### src/rtl/fft_ctrl_r4.sv
// Radix-4 DIF FFT address/sequence controller: per-stage butterfly read indices and twiddle
// exponents, a delayed write-side copy, and a digit-reversed unload.
module fft_ctrl_r4 #(
  parameter int unsigned LOG4_N   = 5,
  parameter int unsigned PIPE_LAT = 5,
  localparam int unsigned W  = 2 * LOG4_N,
  localparam int unsigned C  = W - 2,
  localparam int unsigned SW = 3
) (
  input  logic          iCLK,
  input  logic          iRESET,
  input  logic          iSTART,
  input  logic          iINVERSE,
  input  logic          iABORT,
  input  logic          iOUT_READY,
  output logic          oRDY,
  output logic [SW-1:0] oSTAGE,
  output logic          oRD_VALID,
  output logic [W-1:0]  oRD_IDX0,
  output logic [W-1:0]  oRD_IDX1,
  output logic [W-1:0]  oRD_IDX2,
  output logic [W-1:0]  oRD_IDX3,
  output logic          oRD_BANK,
  output logic [C-1:0]  oADDR_COEF,
  output logic          oCONJ,
  output logic          oWR_VALID,
  output logic [W-1:0]  oWR_IDX0,
  output logic [W-1:0]  oWR_IDX1,
  output logic [W-1:0]  oWR_IDX2,
  output logic [W-1:0]  oWR_IDX3,
  output logic          oWR_BANK,
  output logic          oOUT_VALID,
  output logic [W-1:0]  oOUT_IDX,
  output logic          oDONE
);

  typedef enum logic [1:0] {StIdle, StRun, StDrain, StUnload} state_e;

  localparam logic [C-1:0]  TLast = '1;
  localparam logic [W-1:0]  ULast = '1;
  localparam logic [SW-1:0] SLast = SW'(LOG4_N - 1);
  localparam logic [3:0]    DLast = 4'(PIPE_LAT - 1);

  state_e              state_q;
  logic                rdy_q, conj_q, done_q;
  logic [SW-1:0]       stage_q, stage_nxt;
  logic [C-1:0]        t_q, t_nxt;
  logic [3:0]          d_q;
  logic [W-1:0]        u_q, u_nxt;
  logic                rd_valid_q, rd_bank_q;
  logic [3:0][W-1:0]   rd_idx_q;
  logic [C-1:0]        coef_q;
  logic                out_valid_q;
  logic [W-1:0]        out_idx_q;

  logic [SW-1:0]       ld_s;
  logic [C-1:0]        ld_t;
  logic [3:0][W-1:0]   ld_idx;
  logic [C-1:0]        ld_coef;

  logic                wr_valid_p [PIPE_LAT];
  logic                wr_bank_p  [PIPE_LAT];
  logic [3:0][W-1:0]   wr_idx_p   [PIPE_LAT];

  // Point index of leg k: g*4Q + k*Q + o with Q = 4^(LOG4_N-1-s)
  function automatic logic [W-1:0] dif_idx(input logic [SW-1:0] s, input logic [C-1:0] t,
                                           input int k);
    int unsigned sh;
    logic [W-1:0] tw, lo_mask;
    sh      = 2 * (LOG4_N - 1 - 32'(s));
    tw      = W'(t);
    lo_mask = (W'(1) << sh) - W'(1);
    return ((tw >> sh) << (sh + 2)) | (W'(k) << sh) | (tw & lo_mask);
  endfunction

  // Twiddle exponent o*4^s; at s=0 the mask wraps to all ones (o = t)
  function automatic logic [C-1:0] coef_of(input logic [SW-1:0] s, input logic [C-1:0] t);
    int unsigned sh;
    logic [C-1:0] lo_mask;
    sh      = 2 * (LOG4_N - 1 - 32'(s));
    lo_mask = (C'(1) << sh) - C'(1);
    return (t & lo_mask) << (2 * 32'(s));
  endfunction

  function automatic logic [W-1:0] digit_rev(input logic [W-1:0] u);
    logic [W-1:0] r;
    r = '0;
    for (int i = 0; i < int'(LOG4_N); i++) begin
      r[2*i +: 2] = u[2*(int'(LOG4_N)-1-i) +: 2];
    end
    return r;
  endfunction

  // Next butterfly to launch: first of a stage (idle/drain) or next t within the stage
  always_comb begin
    t_nxt     = t_q + C'(1);
    stage_nxt = stage_q + SW'(1);
    u_nxt     = u_q + W'(1);
    ld_s      = '0;
    ld_t      = '0;
    if (state_q == StRun) begin
      ld_s = stage_q;
      ld_t = t_nxt;
    end else if (state_q == StDrain) begin
      ld_s = stage_nxt;
    end
    for (int k = 0; k < 4; k++) begin
      ld_idx[k] = dif_idx(ld_s, ld_t, k);
    end
    ld_coef = coef_of(ld_s, ld_t);
  end

  // Sequencing FSM with registered outputs
  always_ff @(posedge iCLK) begin
    if (iRESET) begin
      state_q     <= StIdle;
      rdy_q       <= 1'b1;
      conj_q      <= 1'b0;
      done_q      <= 1'b0;
      stage_q     <= '0;
      t_q         <= '0;
      d_q         <= '0;
      u_q         <= '0;
      rd_valid_q  <= 1'b0;
      rd_bank_q   <= 1'b0;
      rd_idx_q    <= '0;
      coef_q      <= '0;
      out_valid_q <= 1'b0;
      out_idx_q   <= '0;
    end else if (iABORT) begin
      state_q     <= StIdle;
      rdy_q       <= 1'b1;
      conj_q      <= 1'b0;
      done_q      <= 1'b0;
      rd_valid_q  <= 1'b0;
      out_valid_q <= 1'b0;
    end else begin
      case (state_q)
        StIdle: begin
          done_q <= 1'b0;
          if (iSTART) begin
            state_q    <= StRun;
            rdy_q      <= 1'b0;
            conj_q     <= iINVERSE;
            stage_q    <= '0;
            t_q        <= '0;
            rd_valid_q <= 1'b1;
            rd_bank_q  <= ld_s[0];
            rd_idx_q   <= ld_idx;
            coef_q     <= ld_coef;
          end
        end
        StRun: begin
          if (t_q == TLast) begin
            state_q    <= StDrain;
            rd_valid_q <= 1'b0;
            d_q        <= '0;
          end else begin
            t_q      <= t_nxt;
            rd_idx_q <= ld_idx;
            coef_q   <= ld_coef;
          end
        end
        StDrain: begin
          // Wait out PIPE_LAT cycles so the stage's last write has been issued
          if (d_q == DLast) begin
            if (stage_q == SLast) begin
              // Final results sit in bank LOG4_N mod 2
              state_q     <= StUnload;
              u_q         <= '0;
              out_idx_q   <= '0;
              out_valid_q <= 1'b1;
            end else begin
              state_q    <= StRun;
              stage_q    <= stage_nxt;
              t_q        <= '0;
              rd_valid_q <= 1'b1;
              rd_bank_q  <= ld_s[0];
              rd_idx_q   <= ld_idx;
              coef_q     <= ld_coef;
            end
          end else begin
            d_q <= d_q + 4'd1;
          end
        end
        StUnload: begin
          if (done_q) begin
            state_q <= StIdle;
            rdy_q   <= 1'b1;
            conj_q  <= 1'b0;
            done_q  <= 1'b0;
          end else if (out_valid_q && iOUT_READY) begin
            if (u_q == ULast) begin
              out_valid_q <= 1'b0;
              done_q      <= 1'b1;
            end else begin
              u_q       <= u_nxt;
              out_idx_q <= digit_rev(u_nxt);
            end
          end
        end
        default: state_q <= StIdle;
      endcase
    end
  end

  // Write-side shift pipeline; bank flips because results land in the other buffer
  always_ff @(posedge iCLK) begin
    if (iRESET || iABORT) begin
      for (int i = 0; i < int'(PIPE_LAT); i++) begin
        wr_valid_p[i] <= 1'b0;
        wr_bank_p[i]  <= 1'b0;
        wr_idx_p[i]   <= '0;
      end
    end else begin
      wr_valid_p[0] <= rd_valid_q;
      wr_bank_p[0]  <= ~rd_bank_q;
      wr_idx_p[0]   <= rd_idx_q;
      for (int i = 1; i < int'(PIPE_LAT); i++) begin
        wr_valid_p[i] <= wr_valid_p[i-1];
        wr_bank_p[i]  <= wr_bank_p[i-1];
        wr_idx_p[i]   <= wr_idx_p[i-1];
      end
    end
  end

  assign oRDY       = rdy_q;
  assign oSTAGE     = stage_q;
  assign oRD_VALID  = rd_valid_q;
  assign oRD_IDX0   = rd_idx_q[0];
  assign oRD_IDX1   = rd_idx_q[1];
  assign oRD_IDX2   = rd_idx_q[2];
  assign oRD_IDX3   = rd_idx_q[3];
  assign oRD_BANK   = rd_bank_q;
  assign oADDR_COEF = coef_q;
  assign oCONJ      = conj_q;
  assign oWR_VALID  = wr_valid_p[PIPE_LAT-1];
  assign oWR_BANK   = wr_bank_p[PIPE_LAT-1];
  assign oWR_IDX0   = wr_idx_p[PIPE_LAT-1][0];
  assign oWR_IDX1   = wr_idx_p[PIPE_LAT-1][1];
  assign oWR_IDX2   = wr_idx_p[PIPE_LAT-1][2];
  assign oWR_IDX3   = wr_idx_p[PIPE_LAT-1][3];
  assign oOUT_VALID = out_valid_q;
  assign oOUT_IDX   = out_idx_q;
  assign oDONE      = done_q;

endmodule

### config.mk
export PLATFORM = asap7
export DESIGN_NAME = fft_ctrl_r4
export DESIGN_NICKNAME = d
export VERILOG_FILES = /design/src/rtl/fft_ctrl_r4.sv
export SDC_FILE = /design/constraint.sdc
export NUM_CORES = 1
export LEC_CHECK = 0
export ABC_AREA = 0
export BUFFER_PORTS_ARGS = -buffer_cell BUFx2_ASAP7_75t_R
export CORE_UTILIZATION = 58
export CORNER = TC
export DETAILED_ROUTE_END_ITERATION = 10
export HOLD_SLACK_MARGIN = 15.0
export PLACE_DENSITY = 0.82
export SLEW_MARGIN = 40
export SYNTH_ARGS = -nofsm -noshare
export SYNTH_HDL_FRONTEND = slang
export SYNTH_SLANG_ARGS = --single-unit
### constraint.sdc
# times in ps, capacitances in fF
create_clock -name iCLK -period 464 [get_ports iCLK]
set_input_delay 23.2 -clock iCLK [delete_from_list [all_inputs] [get_ports iCLK]]
set_output_delay 23.2 -clock iCLK [all_outputs]
set_load 3 [all_outputs]
==> metrics.txt, run 1 <==
die footprint 239 sq um; Post-Synthesis Cells between 700 and 800; area leader, netlist DFFHQNx1; Routability Congestion around 0.57; Overflow after GRT 0; HP Class in2reg; total power ~970 uW; Worst Hold Depth 6; DP Area 110 sq um; I/O Buffers 114; placed cells between 900 and 1000; FF-to-FF path depth 7; WS Path Type reg2reg; detailed placement HPWL 1.31 mm; clock slew at reported path FFs 18 ps; filler instances 844; Initial Util 59.2%; startpoint type of the worst setup path flop; WP depth 7; setup TNS 0 ps; Die W 15.4 um; part of the cycle the worst path needs a little under nine tenths; Total Wirelength 1.76 mm; Clock Sinks 171; final setup vio count 0; required time of the critical path 536 ps; Worst path slowest cell DFFHQNx1; main area contributors after synthesis DFFHQNx1 (48%), NOR2x1 (9.1%), BUFx2 (6.3%), AND2x2 (3.8%), INVx1 (3.5%); worst slew pin tran ~170 ps; cells along the critical path OR2x2, OA211x2, OA211x2, NAND2x2, BUFx3, AO22x1, AND2x2; share of cells above drive strength 1 33.1%; CTS Root Buffer Type BUFx4; clock buffer depth 2; wire per inst 1.82 um; DRC 0; Synth Warn # 4; pwr/cell area 8200 mW/mm^2; Crit path max-delay family compound AO/OA/AOI/OAI gates; RSZ-0062 raised after global routing false; DR pass1 iterations 4; post-synthesis cell type count 40; post-cts sizing count 0; setup bufs post-CTS 0; # diodes 0; design area 119 sq um; via count of the routed design 6524; Leak 109 nW; fin. max-slew vios 0; CTS tree built; Routed Antenna Nets 0; non-filler cells, final 968; standard-cell rows 49; vias in the first global route roughly 6100; worst-path maximum fanout 26; I/O Pins 115; Via density 6.74; Area Growth Syn to Fin 13.4%; first-pass GRT wire length roughly 2.9 mm; Tot GR Track Use 9.08%; Syn Nets 799; total CTS buffers 17; CP most frequent cell OA211x2; Primary FF master, synth DFFHQNx1; clock latency on the worst-skew pair 87 ps; Mapped Area roughly 100 sq um; WHS 19.6 ps; WP buf/inv 1; slowest stage delay, CP 83 ps; Fmax 2490 MHz; Max-cap violations 0; Hold Violations, Final 0; fin crit period 401 ps; # H-tree levels 4; CORE AREA 177 sq um; status finished, final reports clean; crit end category flop; Max-slew headroom about 47%; sequential-to-total area share from yosys stat a little under half; Critical Path AT 473 ps; worst vdd ir roughly 3300 uV; asr flop ratio synth 0%; Final Skew 7.60 ps; Mean Syn Cell Area 0.132 sq um; Net count, final 863; synthesized flop and latch total between 150 and 200; die span in y 15.4 um; top cell type's share of synthesized area 47.5%; initial DRC count 153; largest net degree at the start of global routing 31
-- layer usage --
metal  wire length (um)  part of all wire (%)  track usage (%)  up-vias
M7                    0                     0                0        -
M6                    0                     0                0        0
M5                   59                   3.3             2.51        2
M4                  172                   9.8             2.80       93
M3                  926                    52             19.6      397
M2                  605                    34             19.0     3369
M1                    -                     -                -     2663
-- flip-flops by register name (all words and copies together), names as in the netlist --
| name | count |
|---|---|
| state_q | 2 |
| oRD_IDX2 | 5 |
| wr_bank_p | 5 |
| u_q | 9 |
| oRD_VALID | 1 |
| oRD_BANK | 1 |
| oRD_IDX0 | 10 |
| oOUT_IDX | 1 |
| wr_valid_p | 5 |
| wr_idx_p | 100 |
| d_q | 4 |
| oRDY | 1 |
| oADDR_COEF | 8 |
| oOUT_VALID | 1 |
| oDONE | 1 |
| oSTAGE | 3 |
| oCONJ | 1 |
| oRD_IDX1 | 5 |
| t_q | 8 |
-- power breakdown --
part	switching, mW	total [mW]	internal [mW]	leakage (nW)
Combinational	0.0491	0.0805	0.0314	61.8
Sequential	0.00656	0.455	0.448	37.6
Clock	0.194	0.439	0.245	9.52
-- Yosys cell counts (3+ instances only) --
master and count:
DFFHQNx1 171, NOR2x1 109, BUFx2 91, INVx1 84
AND2x2 46, NAND2x1 38, AO21x1 35, OR3x1 34
AND3x1 27, OA211x2 21, AOI21x1 16, OA21x2 15
OR2x2 14, AND4x1 10, AOI211x1 9, OAI21x1 9
AO221x1 8, AO32x1 8, AOI221x1 8, BUFx3 6
OR4x1 5, OAI22x1 4, AO22x1 3, XOR2x2 3
-- area by class of cell --
| class | instances | area, sq um | share of cell area (%) |
|---|---|---|---|
| Sequential cell | 171 | 49.9 | 41.9 |
| Tap cell | 98 | 2.86 | 2.40 |
| Inverter | 86 | 3.81 | 3.20 |
| Clock buffer | 21 | 4.88 | 4.11 |
| Timing Repair Buffer | 144 | 11.0 | 9.26 |
| Multi-Input combinational cell | 437 | 43.8 | 36.8 |
| Clock inverter | 11 | 2.70 | 2.27 |
-- what timing repair did --
action / 4_1_cts / 5_1_grt
hold buffers: 14 / 1
endpoints found under the setup margin: 0 / 0
endpoints found under the hold margin: 29 / 1
-- cells by family (layout without fill, tap and decap cells) --
logic type | count (synthesis) | after routing | share of synthesized area, %
xor+xnor | 5 | 5 | 0.765
flops | 171 | 171 | 47.5
fa+ha+maj | 1 | 1 | 0.125
buf+inv | 185 | 262 | 10.7
simple gates | 293 | 293 | 25.1
compound gates | 138 | 138 | 15.8
-- cell usage in the layout, fill, tap and decap left out, drive strengths merged --
cell type,Yosys,final
OAI21,9,9
CKINVDC,0,6
NOR2,110,110
OA21,15,15
AOI211,9,9
AOI21,16,16
AND2,47,47
XOR2,3,3
XNOR2,2,2
DFFHQN,171,171
INV,86,91
AOI22,1,1
OR4,5,5
AND3,27,27
MAJ,1,1
AO32,8,8
NAND2,40,40
OAI22,4,4
BUF,99,165
AND5,1,1
OR5,3,3
AO21,35,35
AO221,8,8
AOI221,8,8
OA211,21,21
AO22,3,3
OA22,1,1
AND4,10,10
OR3,35,35
OR2,15,15
-- through the flow --
step	utilization (%)	setup WS (ps)
floorplan	-	126
global placement	62.0	71.3
detailed placement	62.2	68.4
CTS	67.1	69.7
global route	67.1	49.1
finish	67.1	63.1
-- worst min-delay path, cell delays in order --
cell	delay, ps
BUFx2	13
BUFx2	18
BUFx2	20
AO21x1	17
AO22x1	20
NAND2x1	8
-- worst paths after layout --
path / slack, ps / end / from
setup reg to reg: 63 / oADDR_COEF[4] / state_q[1]
setup / recovery: 63 / oADDR_COEF[4] / state_q[1]
hold reg to reg: 43 / wr_bank_p[0][3] / wr_bank_p[0][2]
hold / removal: 20 / oRDY / iSTART
Note: power is estimated with default switching activity, not from simulation.
==> run 2: changes to the inputs <==
- CORE_UTILIZATION: 58 -> 57
- PLACE_DENSITY: 0.82 -> 0.81
==> metrics.txt, run 2 (synthesis results as in run 1) <==
clock power share 42.2% (was 45.0%); post-cts sizing count 0 (unchanged); vias in the first global route 6150 (was 6088); wire per inst 1.84 um (was 1.82 um); I/O Pins 115 (unchanged); worst vdd ir 2550 uV (was 3260 uV); share of cells above drive strength 1 33.1% (unchanged); die span in y 15.6 um (was 15.4 um); Die W 15.6 um (was 15.4 um); Hold Violations, Final 0 (unchanged); Area Growth Syn to Fin 13.0% (was 13.4%); detailed placement HPWL 1.30 mm (was 1.31 mm); Critical Path AT 484 ps (was 473 ps); gr busiest metal M3 (unchanged); clock latency on the worst-skew pair 88 ps (was 87 ps); part of the cycle the worst path needs 88.7% (was 86.4%); via count of the routed design 6551 (was 6524); Routability Congestion 0.574 (about the same); HP Class in2reg (unchanged); total power 931 uW (was 975 uW); standard-cell rows 49 (unchanged); setup TNS 0 ps (unchanged); Clock Sinks 171 (unchanged); internal power 690 uW (was 725 uW); Net Sw Frac 25.8% (was 25.6%); Net count, final 863 (unchanged); initial DRC count 235 (was 153); Max-cap violations 0 (unchanged); required time of the critical path 537 ps (was 536 ps); DP Area 110 sq um (about the same); worst-path maximum fanout 26 (unchanged); combinational power share 8.8% (was 8.3%); I/O Buffers 114 (unchanged); startpoint type of the worst setup path flop (unchanged); Leak 108 nW (was 109 nW); Max-slew headroom 45.0% (was 47.0%); final setup vio count 0 (unchanged); M2 global-route usage 18.5% (was 19.0%); filler instances 841 (was 844); FF-to-FF End oADDR_COEF[4] (unchanged); FF-to-FF path depth 7 (unchanged); largest net degree at the start of global routing 89 (was 31); M4 Use GR 2.85% (was 2.80%); Via density 6.77 (was 6.74); most common cell after layout, fill and taps aside DFFHQNx1 (unchanged); worst slew pin tran 176 ps (was 169 ps); DRC 0 (unchanged); CORE AREA 179 sq um (was 177 sq um); Worst Hold Depth 6 (unchanged); design area 119 sq um (about the same); fin crit period 411 ps (was 401 ps); # diodes 0 (unchanged); largest register by flop count wr_idx_p (unchanged); setup bufs post-CTS 0 (unchanged); most frequent cells in the layout DFFHQNx1 (171), BUFx2 (130), NOR2x1 (109) (was DFFHQNx1 (171), BUFx2 (129), NOR2x1 (109)); min-delay src iSTART (unchanged); DR pass1 iterations 4 (unchanged); Hold EP oRDY (unchanged); Final Skew 9.25 ps (was 7.60 ps); power share of the sequential group 48.9% (was 46.7%); CTS Root Buffer Type BUFx4 (unchanged); Initial Util 58.7% (was 59.2%); clock slew at reported path FFs 18 ps (about the same); CTS tree built (unchanged); Tot GR Track Use 8.92% (was 9.08%); Final WS setup 52.5 ps (was 63.1 ps); fin. max-slew vios 0 (unchanged); Total Wirelength 1.78 mm (was 1.76 mm); worst r2r src state_q[1] (unchanged); Place WS 52.7 ps (was 68.4 ps); pwr/cell area 7850 mW/mm^2 (was 8200 mW/mm^2); FF-to-FF setup slack 53 ps (was 63 ps); first-pass GRT wire length 2.85 mm (about the same); Fmax 2430 MHz (was 2490 MHz); sw power 241 uW (was 250 uW); max reg flops 100 (unchanged); Overflow after GRT 0 (unchanged); clock buffer depth 2 (unchanged); WS Path Type reg2reg (unchanged); crit end category flop (unchanged); # H-tree levels 4 (unchanged); die footprint 242 sq um (was 239 sq um); total CTS buffers 17 (unchanged); Routed Antenna Nets 0 (unchanged); RSZ-0062 raised after global routing false (unchanged); status finished, final reports clean (unchanged); routing usage on M3 19.2% (was 19.6%)
[run 2: cell types whose count changed in the layout (fill, tap and decap cells not counted), sizes merged]
| cell | change |
|---|---|
| BUF | -1 |
| INV | +1 |
[run 2: what timing repair did]
item | 4_1_cts | 5_1_grt
hold buffers | 15 | 1
endpoints found under the setup margin | 0 | 0
hold endpoints to repair | 20 | 1
[run 2: worst max-delay path by stage]
stage	slack (ps)	start	end	cells past startpoint
2_1_floorplan	126	t_q[0]	oRD_IDX2[9]	8
3_3_place_gp	61	state_q[1]	oADDR_COEF[4]	7
5_1_grt	41	state_q[1]	oADDR_COEF[4]	7
4_1_cts	55	state_q[1]	oADDR_COEF[4]	7
6_report	53	state_q[1]	oADDR_COEF[4]	7
3_5_place_dp	53	state_q[1]	oADDR_COEF[4]	7
[run 2: through the flow]
stage	std cells	hold WS, ps	util, %
final	968	20.9	66.4
after global routing	968	18.8	66.4
after CTS	965	15.3	65.8
after detailed placement	918	49.1	61.4
after global placement	918	48.8	61.4
after floorplan	793	42.6	-
[run 2: cell type report]
class                           count  area (sq um)  share of cell area [%]
Inverter                           86          3.81                    3.21
Clock buffer                       20          4.21                    3.55
Sequential cell                   171          49.9                    42.1
Tap cell                           98          2.86                    2.41
Clock inverter                     12          2.57                    2.16
Multi-Input combinational cell    437          43.8                    36.9
Timing Repair Buffer              144          11.5                    9.67
[run 2: power groups by stage]
stage | Combinational, mW | Sequential (mW) | Clock, mW
5_1_grt | 0.0859 | 0.455 | 0.410
4_1_cts | 0.0798 | 0.456 | 0.396
3_5_place_dp | 0.0776 | 0.471 | 0
2_1_floorplan | 0.0680 | 0.469 | 0
6_report | 0.0823 | 0.455 | 0.393
3_3_place_gp | 0.0768 | 0.471 | 0
[run 2: worst max-delay path: stages, from the launching register on]
cell,delay (ps)
DFFHQNx1,77
BUFx3,44
OR4x1,49
OA211x2,55
NAND2x2,61
BUFx3,53
AO22x1,32
AND2x2,20
[run 2: per-layer routing]
| metal | part of all wire (%) | routed length, um |
|---|---|---|
| M5 | 3.5 | 62 |
| M3 | 52 | 928 |
| M7 | 0 | 0 |
| M2 | 34 | 615 |
| M6 | 0 | 0 |
| M4 | 9.9 | 177 |
